`config.mk`:
```
export PLATFORM = ihp-sg13g2
export DESIGN_NAME = pipe_tx_arbiter
export DESIGN_NICKNAME = d
export VERILOG_FILES = /design/src/rtl/pipe_arb_pkg.sv /design/src/rtl/pipe_tx_arbiter_rr_pick.sv /design/src/rtl/pipe_tx_arbiter.sv
export SDC_FILE = /design/constraint.sdc
export NUM_CORES = 1
export LEC_CHECK = 0
export BUFFER_PORTS_ARGS = -buffer_cell sg13g2_buf_2
export CAP_MARGIN = 25
export CORE_MARGIN = 18
export CORE_UTILIZATION = 45
export CTS_CLUSTER_DIAMETER = 100
export DETAILED_ROUTE_END_ITERATION = 10
export GPL_TIMING_DRIVEN = 0
export PLACE_DENSITY = 0.83
export SYNTH_ARGS = -nofsm -noshare
export SYNTH_HDL_FRONTEND = slang
export SYNTH_SLANG_ARGS = --single-unit
```
`constraint.sdc`:
```
create_clock -name sys_clk -period 2 [get_ports sys_clk]
set_input_delay 0.3 -clock sys_clk [delete_from_list [all_inputs] [get_ports sys_clk]]
set_output_delay 0.3 -clock sys_clk [all_outputs]
set_load 0.02 [all_outputs]
```
`src/rtl/pipe_arb_pkg.sv`:
```
// Shared definitions for the pipe transmit arbiter and the host-side deframer:
// FSM state encoding, header tag and header field positions.
package pipe_arb_pkg;

    // Arbiter FSM states.
    typedef enum logic [1:0] {
        ST_IDLE = 2'd0,
        ST_HEAD = 2'd1,
        ST_DATA = 2'd2
    } arb_state_e;

    localparam int WORD_W = 16;   // pipe word width
    localparam int CH_W   = 4;    // channel index width
    localparam int LEN_W  = 8;    // burst length / word counter width

    // Header word layout: {tag[15:12], channel[11:8], length[7:0]}.
    localparam logic [3:0] HDR_TAG     = 4'hC;
    localparam int         HDR_TAG_LSB = 12;
    localparam int         HDR_CH_LSB  = 8;
    localparam int         HDR_LEN_LSB = 0;

    // Build a header word from channel and burst length.
    function automatic logic [WORD_W-1:0] make_header(input logic [CH_W-1:0]  ch,
                                                      input logic [LEN_W-1:0] len);
        logic [WORD_W-1:0] hdr;
        hdr = '0;
        hdr[HDR_TAG_LSB +: 4]     = HDR_TAG;
        hdr[HDR_CH_LSB  +: CH_W]  = ch;
        hdr[HDR_LEN_LSB +: LEN_W] = len;
        return hdr;
    endfunction

endpackage

```
`src/rtl/pipe_tx_arbiter_rr_pick.sv`:
```
// Combinational round-robin priority select: the search starts one past the
// pointer and wraps at N; returns the winner as one-hot and as an index.
module rr_pick #(
    parameter int N = 4
) (
    input  logic [N-1:0] req,
    input  logic [3:0]   ptr,
    output logic [N-1:0] grant,
    output logic [3:0]   idx
);

    // Walk candidates ptr+1, ptr+2, ... modulo N; the first requester wins.
    always_comb begin
        logic       found;
        logic [4:0] cand;
        // NOTE: every variable written here gets a default before the loops;
        // a path that skipped an assignment would infer a latch.
        found = 1'b0;
        cand  = '0;
        idx   = '0;
        grant = '0;
        for (int i = 1; i <= N; i++) begin
            cand = {1'b0, ptr} + 5'(i);
            if (cand >= 5'(N)) begin
                cand = cand - 5'(N);
            end
            for (int c = 0; c < N; c++) begin
                if (!found && req[c] && (cand == 5'(c))) begin
                    found    = 1'b1;
                    idx      = 4'(c);
                    grant[c] = 1'b1;
                end
            end
        end
    end

endmodule

```
`src/rtl/pipe_tx_arbiter.sv`:
```
// Pipe transmit arbiter: grants one requester at a time round-robin, sends a
// header word {C, channel, length} and then up to MAX_BURST data words from
// that requester straight onto the host pipe sys_tx port.
module pipe_tx_arbiter
    import pipe_arb_pkg::*;
#(
    parameter int CHANNELS  = 4,
    parameter int MAX_BURST = 16
) (
    input  logic                     sys_clk,
    input  logic                     sys_rst_n,
    input  logic                     enable,
    input  logic [16*CHANNELS-1:0]   req_avail,
    input  logic [CHANNELS-1:0]      req_valid,
    input  logic [16*CHANNELS-1:0]   req_data,
    output logic [CHANNELS-1:0]      req_ready,
    output logic                     tx_valid,
    output logic [WORD_W-1:0]        tx_data,
    input  logic                     tx_ready,
    output logic                     busy,
    output logic [CH_W-1:0]          grant_ch
);

    localparam logic [15:0]     MAX_BURST_W = 16'(MAX_BURST);
    localparam logic [CH_W-1:0] PTR_RESET   = 4'(CHANNELS - 1);

    arb_state_e          state_q, state_d;
    logic [CH_W-1:0]     g_q, g_d;
    logic [CH_W-1:0]     ptr_q, ptr_d;
    logic [LEN_W-1:0]    len_q, len_d;
    logic [LEN_W-1:0]    cnt_q, cnt_d;

    logic [CHANNELS-1:0] avail_nz;
    logic [CHANNELS-1:0] pick_onehot;
    logic [CH_W-1:0]     pick_idx;
    logic                pick_any;
    logic [15:0]         pick_avail;
    logic [LEN_W-1:0]    burst_len;

    logic                g_valid;
    logic [WORD_W-1:0]   g_data;
    logic [CHANNELS-1:0] g_onehot;

    // Per-channel decode: who has words, the picked channel's count, and the
    // granted channel's valid/data/ready position.
    always_comb begin
        avail_nz   = '0;
        pick_avail = '0;
        g_valid    = 1'b0;
        g_data     = '0;
        g_onehot   = '0;
        for (int c = 0; c < CHANNELS; c++) begin
            avail_nz[c] = |req_avail[16*c +: 16];
            if (pick_idx == 4'(c)) begin
                pick_avail = req_avail[16*c +: 16];
            end
            if (g_q == 4'(c)) begin
                g_valid     = req_valid[c];
                g_data      = req_data[16*c +: 16];
                g_onehot[c] = 1'b1;
            end
        end
    end

    rr_pick #(
        .N (CHANNELS)
    ) u_rr_pick (
        .req   (avail_nz),
        .ptr   (ptr_q),
        .grant (pick_onehot),
        .idx   (pick_idx)
    );

    assign pick_any = |pick_onehot;

    // Burst length: 16-bit unsigned min first, then keep the low 8 bits.
    assign burst_len = 8'((pick_avail < MAX_BURST_W) ? pick_avail : MAX_BURST_W);

    // Next-state logic and the combinational pipe-facing outputs.
    always_comb begin
        state_d   = state_q;
        g_d       = g_q;
        ptr_d     = ptr_q;
        len_d     = len_q;
        cnt_d     = cnt_q;
        tx_valid  = 1'b0;
        tx_data   = '0;
        req_ready = '0;
        case (state_q)
            ST_IDLE: begin
                if (enable && pick_any) begin
                    g_d     = pick_idx;
                    len_d   = burst_len;
                    cnt_d   = '0;
                    state_d = ST_HEAD;
                end
            end
            ST_HEAD: begin
                tx_valid = 1'b1;
                tx_data  = make_header(g_q, len_q);
                if (tx_ready) begin
                    cnt_d   = '0;
                    state_d = ST_DATA;
                end
            end
            ST_DATA: begin
                tx_valid = g_valid;
                tx_data  = g_valid ? g_data : '0;
                if (g_valid && tx_ready) begin
                    req_ready = g_onehot;
                    cnt_d     = cnt_q + 8'd1;
                    if (cnt_d == len_q) begin
                        state_d = ST_IDLE;
                        ptr_d   = g_q;
                    end
                end
            end
            default: begin
                state_d = ST_IDLE;
            end
        endcase
    end

    // State and burst-context registers with synchronous active-low reset.
    always_ff @(posedge sys_clk) begin
        // NOTE: registers use non-blocking assignments so every flop samples
        // the pre-edge values regardless of statement order.
        if (!sys_rst_n) begin
            state_q <= ST_IDLE;
            g_q     <= '0;
            ptr_q   <= PTR_RESET;
            len_q   <= '0;
            cnt_q   <= '0;
        end else begin
            state_q <= state_d;
            g_q     <= g_d;
            ptr_q   <= ptr_d;
            len_q   <= len_d;
            cnt_q   <= cnt_d;
        end
    end

    assign busy     = (state_q != ST_IDLE);
    assign grant_ch = g_q;

endmodule
```
==> metrics, run 1 <==
number of max-fanout violations in the final report=0; WP data required=1.70 ns; power share of the clock group=20.1%; worst-margin pin slew=0.396 ns; Crit Path Class=flop to primary output; Commonest cells post-synth=mux4_1, dfrbpq_1, a21oi_1, inv_1, and2_1; Multi-input gate area=2610 sq um; share of the synthesized area in the top cell type=24.5%; setup violators final=0; layout cell share with drive strength beyond 1=42.2%; TritonCTS clock tree=built; Peak VDD IR=2.55 mV; Reg clk slew, reported paths=0.04 ns; clock skew=0.00400 ns; Wirelength per Cell=28.4 microns; full die area=16300 sq um; DP Area=5440 sq um; Hold/Removal Path Class=input pin to flop; max_slew headroom=84.2%; Initial DRC Count=181; Root Buffer=buf_4; WL Metal4=449 microns; global-route wire length before repair=18.1 mm; Clock Latency Late Sink=0.19 ns; commonest register cell after synthesis=dfrbpq_1; uppermost layer routed=Metal4; # IOs=162; outcome=completed; DPL Wire Length=10.8 mm; Pint=0.718 mW; LEAKAGE=205 nW; Flop pwr share=57.8%; DRT antenna net count=0; drt pass-1 iters=4; Hold Vio Cnt, Final=0; PostCTS Resize Cnt=0; worst endpoint data arrival time=1.58 ns; Rows=24; routed wire length=12.3 mm; P&R area growth vs syn=45.5%; FF+latch count, synth=19; number of antenna repair diodes=0; Combinational Power Share=22.1%; H-tree depth=2; Tapcells=0; pin count of the biggest net entering global routing=9; Reg area=931 sq um; Max Transition Viols Final=0; total gr overflow=0; Reg2Reg Launch Point=cnt_q[0]$_SDFFE_PN0P_; chip width=128 microns; CTS Hold Buffers Added=0; synth unique cells=34; Cells after Synth=241; Fillers=426; switch share=19.7%; initial core utilization=45.9%; initial antenna violation count=0; Vias=2581; clk buf depth=2; chip height=128 microns; pwr dens=162 nW/um^2; area leader, netlist=dfrbpq_1; RePlAce Congestion=0.598; Hold Startpoint=sys_rst_n; crit path launch type=flop; Crit. Startpoint=grant_ch[0]$_SDFFE_PN0P_; vias in the first global route=2570; unrepaired setup endpoints after global routing=no; synth top area cells=dfrbpq_1, mux4_1, nor4_2; GRT Resource Usage Total=10.1%; post-CTS setup buffer count=0; Fin Setup TNS=0 ns; Max FO, Critical Path=8; design area=5520 sq um; Fmax achieved=0.531 GHz; period utilization=94.1%; Final nets=571; Synth Area per Inst=15.7 sq um; DRT Metal2 WL=6.89 mm; CTS Buf Count=5; Seq/Total Area, Yosys=24.5%; routed vias/inst=5.95; Tmin final=1.88 ns; Critical Path Sink Type=primary output; synth warn=1; DR WL Metal3=5.00 mm; drt drc=0; Clock Sinks=19; number of I/O port buffers=158; Net Sw Power=0.177 mW; most common cell in the netlist=mux4_1; core area=8270 sq um; Max Cap Viol=0; Cell Area, Synth=3800 sq um
==> placed cells by master, fill, tap and decap left out <==
cell type	synthesis	routed
a21o_1	9	9
a21o_2	1	1
a21oi_1	18	18
a21oi_2	2	2
a221oi_1	4	4
a22oi_1	9	9
and2_1	17	17
and3_1	1	1
and4_1	2	2
buf_1	14	21
buf_2	0	161
buf_4	3	8
dfrbpq_1	19	19
inv_1	18	19
mux2_1	5	5
mux4_1	21	21
nand2_1	8	8
nand2b_1	2	2
nand3_1	7	7
nand3b_1	2	2
nand4_1	6	6
nor2_1	15	15
nor2b_1	4	4
nor3_1	7	7
nor3_2	1	1
nor4_1	8	8
nor4_2	10	10
o21ai_1	12	12
or2_1	5	5
or3_1	1	1
or4_1	2	2
tiehi	1	19
tielo	1	2
xnor2_1	4	4
xor2_1	2	2
==> layer usage <==
layer	vias up	GRT usage [%]
Metal3	80	14.9
Metal4	0	0
Metal2	1191	26.9
Metal5	-	0
Metal1	1310	-
==> worst max-delay path: stages (launching register included) <==
cell and delay, ns:
dfrbpq_1 0.19, buf_1 0.09, buf_1 0.16, buf_1 0.36, mux4_1 0.33, a22oi_1 0.11
inv_1 0.05, buf_2 0.10
==> sequential cells by signal (all words and copies together) (netlist names) <==
signal and count:
len_q 5, cnt_q 8, ptr_q 2, state_q 2, grant_ch 2
==> power groups by stage <==
stage | Clock (mW) | Sequential [mW] | Combinational, mW
floorplan | 0 | 0.521 | 0.0739
global route | 0.202 | 0.516 | 0.214
CTS | 0.184 | 0.516 | 0.195
global placement | 0 | 0.522 | 0.186
finish | 0.180 | 0.517 | 0.198
detailed placement | 0 | 0.522 | 0.195
==> layout make-up <==
type	count	share of cell area [%]
clock inverters	1	0.0986
plain buffers	17	2.63
inverters	18	1.77
clock buffers	5	1.31
tie cells	21	2.76
multi-input cells	185	47.2
flip-flops and latches	19	16.9
repair buffers	168	27.4
==> logic make-up (layout without fill, tap and decap cells) <==
group | Yosys count | in the layout | share of synthesized area, %
mux | 26 | 26 | 23.5
buf+inv | 35 | 209 | 6.41
simple gates | 98 | 98 | 27.5
xor+xnor | 6 | 6 | 2.29
other cells | 2 | 21 | 0.382
compound gates | 55 | 55 | 15.4
flops | 19 | 19 | 24.5
==> final timing paths <==
check / end / slack [ns] / depth (start not counted)
min: ptr_q[0]$_SDFFE_PN1P_ / 0.30 / 2
max: tx_data[3] / 0.12 / 7
min reg2reg: cnt_q[4]$_SDFFE_PN0P_ / 0.33 / 2
max reg2reg: ptr_q[1]$_SDFFE_PN1P_ / 0.32 / 8
==> stage by stage <==
step | utilization, % | worst slack (ns) | hold slack [ns] | instances | power (mW)
after floorplan | - | 0.386 | 0.290 | 260 | 0.595
after global placement | 64.9 | 0.121 | 0.306 | 418 | 0.708
after detailed placement | 65.7 | 0.0323 | 0.319 | 428 | 0.717
after CTS | 66.7 | 0.0323 | 0.286 | 434 | 0.896
after global routing | 66.8 | 0.00472 | 0.297 | 434 | 0.932
final | 66.8 | 0.117 | 0.296 | 434 | 0.895
Power figures use the tool's default switching activity.
==> run 2, diff against run 1 <==
ABC_AREA = 1   (was not set)
CORE_ASPECT_RATIO = 0.75   (was not set)
PLACE_DENSITY = 0.81   (was 0.83)
==> metrics, run 2 <==
worst-margin pin slew=0.220 ns; Top reg by flops=cnt_q; chip height=119 microns; CP endpoint=len_q[2]$_SDFFE_PN0P_; outcome=finished, violations left; final setup margin=-0.384 ns; Combinational Power Share=33.7%; unrepaired setup endpoints after global routing=yes; hold slack=0.293 ns; Root Buffer=buf_4; GRT Resource Usage Total=13.1%; Seq/Total Area, Yosys=22.5%; TritonCTS clock tree=built; dpl ws=-0.707 ns; number of max-fanout violations in the final report=0; Hold/Removal Path Class=flop to flop; routed vias/inst=6.02; DRT antenna net count=0; Clock Latency Late Sink=0.19 ns; area leader, netlist=dfrbpq_1; max_slew headroom=91.2%; Max FO, Critical Path=5; initial core utilization=47.2%; layout cell share with drive strength beyond 1=40.0%; pwr dens=152 nW/um^2; Max stage delay on crit path=0.14 ns; number of I/O port buffers=159; buffers and inverters on the worst path=8; H-tree depth=2; Final Core Density=82.2%; clock skew=0.00263 ns; Crit. Startpoint=req_avail[55]; drt pass-1 iters=5; CP max stage cell=o21ai_1; DPL Wire Length=12.1 mm; Vias=4139; DR WL Metal3=7.78 mm; Cell Area, Synth=4130 sq um; global-route wire length before repair=25.8 mm; worst reg2reg endpoint=len_q[2]$_SDFFE_PN0P_; P&R area growth vs syn=74.2%; Max Cap Viol=0; Regs by FF count=cnt_q: 8 flops, len_q: 5 flops; Clock Sinks=19; worst-path cell chain=buf_8 > nor2_2 > nand2_2 > nor2_2 > buf_2 > nand3_1 > buf_4 > buf_8 > inv_8 > nand2_2 > o21ai_1 > nor2_2 > buf_1 > nand4_1 > buf_2 > buf_1 > nand2_2 > nor2b_1 > nand2_2 > nand3_1 > nand2_1 > nor2_2 > nand3_1 > a21oi_1; Wirelength per Cell=27.3 microns; power share of the clock group=16.5%; LEAKAGE=165 nW; most common cell in the netlist=nor2_1; FF+latch count, synth=19; synth top area cells=dfrbpq_1, nor2_1, nand2_1; pin count of the biggest net entering global routing=9; commonest non-fill, non-tap cell in the layout=buf_2; Final nets=825; Tmin final=2.38 ns; Hold Vio Cnt, Final=0; initial antenna violation count=0; Reg2Reg Launch Point=ptr_q[0]$_SDFFE_PN1P_; core area=8760 sq um; Reg clk slew, reported paths=0.04 ns; chip width=147 microns; total gr overflow=0; CTS Buf Count=5; failing checks=setup timing; drt drc=0; Pint=0.806 mW; Worst R2R Path Depth=19; worst endpoint data arrival time=2.44 ns; Initial DRC Count=373; WP data required=2.06 ns; Rows=21; # IOs=162; Synth Area per Inst=10.5 sq um; Critical Path Sink Type=flop; total power=1.10 mW; routed wire length=18.8 mm; critical path's top delay family=simple AND/OR/NAND/NOR gates; crit path launch type=input pin; number of antenna repair diodes=0; setup violators final=16; Tapcells=0; Peak VDD IR=4.23 mV; Commonest cells post-synth=nor2_1, nand2_1, inv_1, a21oi_1, a22oi_1; clk buf depth=2; Flop pwr share=49.8%; Net Sw Power=0.290 mW; WL Metal4=2.73 mm; RePlAce Congestion=0.575; CTS Hold Buffers Added=0; full die area=17500 sq um; DRT Metal2 WL=8.25 mm; synth warn=1; r2r setup slk=-0.08 ns; commonest register cell after synthesis=dfrbpq_1; switch share=26.4%; critical path depth=24; Fmax achieved=0.419 GHz; max FFs per register=8; most frequent cells in the layout=buf_2, buf_1, inv_1; synth unique cells=28; Crit Path Class=input pin to flop; Max Transition Viols Final=0; period utilization=119%; Cells after Synth=392; vias in the first global route=3850; share of the synthesized area in the top cell type=22.5%
-- run 2: kinds of logic after synthesis --
group	after synthesis	synth area share (%)
compound gates	87	21.5
simple gates	211	42.9
flops	19	22.5
xor+xnor	11	3.86
buf+inv	62	8.83
other cells	2	0.351
-- run 2: how the worst min path moves through the flow --
| stage | endpoint | depth (start not counted) | startpoint | slack [ns] |
|---|---|---|---|---|
| finish | cnt_q[4]$_SDFFE_PN0P_ | 2 | cnt_q[4]$_SDFFE_PN0P_ | 0.29 |
| global route | grant_ch[0]$_SDFFE_PN0P_ | 3 | sys_rst_n | 0.29 |
| CTS | len_q[4]$_SDFFE_PN0P_ | 3 | sys_rst_n | 0.28 |
| detailed placement | cnt_q[4]$_SDFFE_PN0P_ | 2 | cnt_q[4]$_SDFFE_PN0P_ | 0.28 |
| global placement | cnt_q[3]$_SDFFE_PN0P_ | 2 | cnt_q[3]$_SDFFE_PN0P_ | 0.27 |
| floorplan | cnt_q[3]$_SDFFE_PN0P_ | 2 | cnt_q[3]$_SDFFE_PN0P_ | 0.26 |
-- run 2: metrics by stage --
stage	cell area [sq um]	TNS, ns	instances
floorplan	4270	0	411
global placement	5710	-6.40	570
detailed placement	5820	-10.12	584
CTS	6930	-0.358	685
global route	7200	-7.70	688
finish	7200	-5.65	688
-- run 2: repair_timing --
item / 4_1_cts / 5_1_grt
pin swaps: 39 / 23
gates resized for setup: 66 / 36
setup endpoints to repair: 24 / 20
setup buffers: 98 / 8
-- run 2: cell type report --
| class | instances | area [sq um] |
|---|---|---|
| Sequential cell | 19 | 934 |
| Clock inverter | 1 | 5.44 |
| Inverter | 50 | 290 |
| Buffer | 11 | 83.5 |
| Tie cell | 21 | 152 |
| Clock buffer | 5 | 72.6 |
| Timing Repair Buffer | 272 | 2580 |
| Fill cell | 332 | 1560 |
| Multi-Input combinational cell | 309 | 3080 |
-- run 2: routing by layer --
layer | vias to the layer above | part of all wire (%) | global-route usage (%)
Metal1 | 1898 | - | -
Metal2 | 1891 | 44 | 31.9
Metal3 | 342 | 41 | 19.2
Metal4 | 8 | 15 | 3.32
Metal5 | - | 0.11 | 0
-- run 2: worst reg2reg max path, stage by stage, from the launching register on --
cell	delay [ns]
dfrbpq_1	0.22
inv_1	0.07
nor2_1	0.12
nand2_2	0.10
nand2_2	0.07
nor3_2	0.06
o21ai_1	0.08
nor2_2	0.10
buf_1	0.08
nand4_1	0.04
buf_2	0.10
buf_1	0.08
nand2_2	0.07
nor2b_1	0.13
nand2_2	0.11
nand3_1	0.07
nand2_1	0.09
nor2_2	0.14
nand3_1	0.12
a21oi_1	0.09
-- run 2: power by group through the flow --
stage | Combinational, mW | Clock [mW] | Sequential, mW
after global placement | 0.276 | 0 | 0.548
after CTS | 0.325 | 0.183 | 0.545
final | 0.370 | 0.180 | 0.546
after global routing | 0.396 | 0.201 | 0.547
after floorplan | 0.144 | 0 | 0.548
after detailed placement | 0.294 | 0 | 0.549
==> run 3, diff against run 2 <==
clock period = 2.3 ns   (was 2 ns; I/O delays follow)
==> metrics, run 3 (synthesis results as in run 2) <==
Rows=21; design area=6660 sq um; Fmax achieved=0.429 GHz; number of antenna repair diodes=0; Wirelength per Cell=24.4 microns; DR WL Metal3=6.98 mm; Max Transition Viols Final=0; setup violators final=5; GRT Resource Usage Total=10.5%; Peak VDD IR=2.50 mV; CTS Buf Count=5; hold slack=0.298 ns; commonest non-fill, non-tap cell in the layout=buf_2; initial core utilization=47.2%; number of I/O port buffers=159; r2r setup slk=0.07 ns; Hold/Removal Path Class=flop to flop; unrepaired setup endpoints after global routing=yes; DRT antenna net count=0; Vias=3578; Top reg by flops=cnt_q; Final Core Density=76.0%; post-route insts no fill=634; vias in the first global route=3317; DP Area=5820 sq um; failing checks=setup timing; pwr dens=140 nW/um^2; drt pass-1 iters=5; LEAKAGE=174 nW; Reg clk slew, reported paths=0.04 ns; placed cells=584; outcome=finished, violations left; Tmin final=2.33 ns; Regs by FF count=cnt_q: 8 flops, len_q: 5 flops; final setup margin=-0.0289 ns; WHS Path Cells=2; initial antenna violation count=0; global-route wire length before repair=21.2 mm; chip height=119 microns; max_slew headroom=86.8%; Tapcells=0; DRT Metal2 WL=7.34 mm; routed wire length=15.5 mm; crit path launch type=input pin; drt drc=0; chip width=147 microns; core area=8760 sq um; Max FO, Critical Path=5; Hold Vio Cnt, Final=0; Max Cap Viol=0; max FFs per register=8; worst endpoint data arrival time=2.39 ns; # IOs=162; Critical Path Sink Type=flop; WP data required=2.36 ns; CTS Hold Buffers Added=0; TritonCTS clock tree=built; Worst R2R Path Depth=22; most frequent cells in the layout=buf_2, buf_1, inv_1; clk buf depth=2; number of max-fanout violations in the final report=0; pin count of the biggest net entering global routing=9; P&R area growth vs syn=61.2%; Clock Latency Late Sink=0.19 ns; worst-margin pin slew=0.330 ns; Final nets=771; period utilization=101%; DPL Wire Length=12.1 mm; full die area=17500 sq um; Root Buffer=buf_4; uppermost layer routed=Metal4; Clock Sinks=19; clock skew=0.00347 ns; Initial DRC Count=277; H-tree depth=2; routed vias/inst=5.64; layout cell share with drive strength beyond 1=41.2%; total gr overflow=0; total power=0.933 mW; dpl ws=-0.452 ns; Fin Setup TNS=-0.117 ns; Crit Path Class=input pin to flop; WL Metal4=1.14 mm; RePlAce Congestion=0.575
[run 3: changes by cell type in the layout (fill, tap and decap cells not counted), moves of 2 or more]
cell	previous run	this run
a21oi_1	33	30
a21oi_2	3	6
buf_1	102	51
buf_2	160	164
buf_8	12	5
dfrbpq_1	17	19
dfrbpq_2	2	0
nand2_1	40	44
nand2_2	26	22
nor2_1	37	45
nor2_2	37	29
[run 3: report_power, final]
group | total (mW) | switching (mW) | internal (mW)
clock network | 0.157 | 0.0757 | 0.0812
registers | 0.473 | 0.00989 | 0.463
logic | 0.303 | 0.154 | 0.150
[run 3: routing by layer]
| metal | track usage, % | vias up |
|---|---|---|
| Metal2 | 25.8 | 1601 |
| Metal1 | - | 1792 |
| Metal3 | 17.4 | 185 |
| Metal4 | 0 | 0 |
| Metal5 | 0 | - |
[run 3: critical path, cell delays in order]
cell	delay [ns]
buf_2	0.06
nor2_2	0.07
nand2_2	0.05
nor2_2	0.07
nand3_1	0.08
buf_4	0.10
nand2_2	0.05
nand2_2	0.09
buf_1	0.09
inv_2	0.03
nand4_1	0.17
nand2_2	0.09
nor2_2	0.07
buf_1	0.08
buf_1	0.07
buf_1	0.08
nand3_1	0.05
nor2_2	0.05
nand3_1	0.06
nand2_2	0.11
buf_8	0.11
nand3_1	0.04
nand2_1	0.06
nor2_2	0.12
nand3_1	0.11
a21oi_1	0.09
[run 3: what timing repair did]
action	in CTS	in global routing
pin swaps	3	44
setup buffers	12	35
gates resized for setup	2	76
setup endpoints to repair	16	23
[run 3: cell type report]
| class | count | area, sq um |
|---|---|---|
| clock buffer | 5 | 72.6 |
| fill | 442 | 2100 |
| inverter | 50 | 279 |
| sequential | 19 | 931 |
| multi-input combinational | 309 | 3050 |
| tie | 21 | 152 |
| timing repair buffer | 217 | 2080 |
| clock inverter | 1 | 5.44 |
| buffer | 12 | 92.5 |
[run 3: worst paths after layout]
kind                                            start                    end
worst max-delay path                    req_avail[40]  len_q[2]$_SDFFE_PN0P_
worst min-delay path            cnt_q[5]$_SDFFE_PN0P_  cnt_q[5]$_SDFFE_PN0P_
worst max register to register  ptr_q[0]$_SDFFE_PN1P_  len_q[3]$_SDFFE_PN0P_
worst min register to register  cnt_q[5]$_SDFFE_PN0P_  cnt_q[5]$_SDFFE_PN0P_
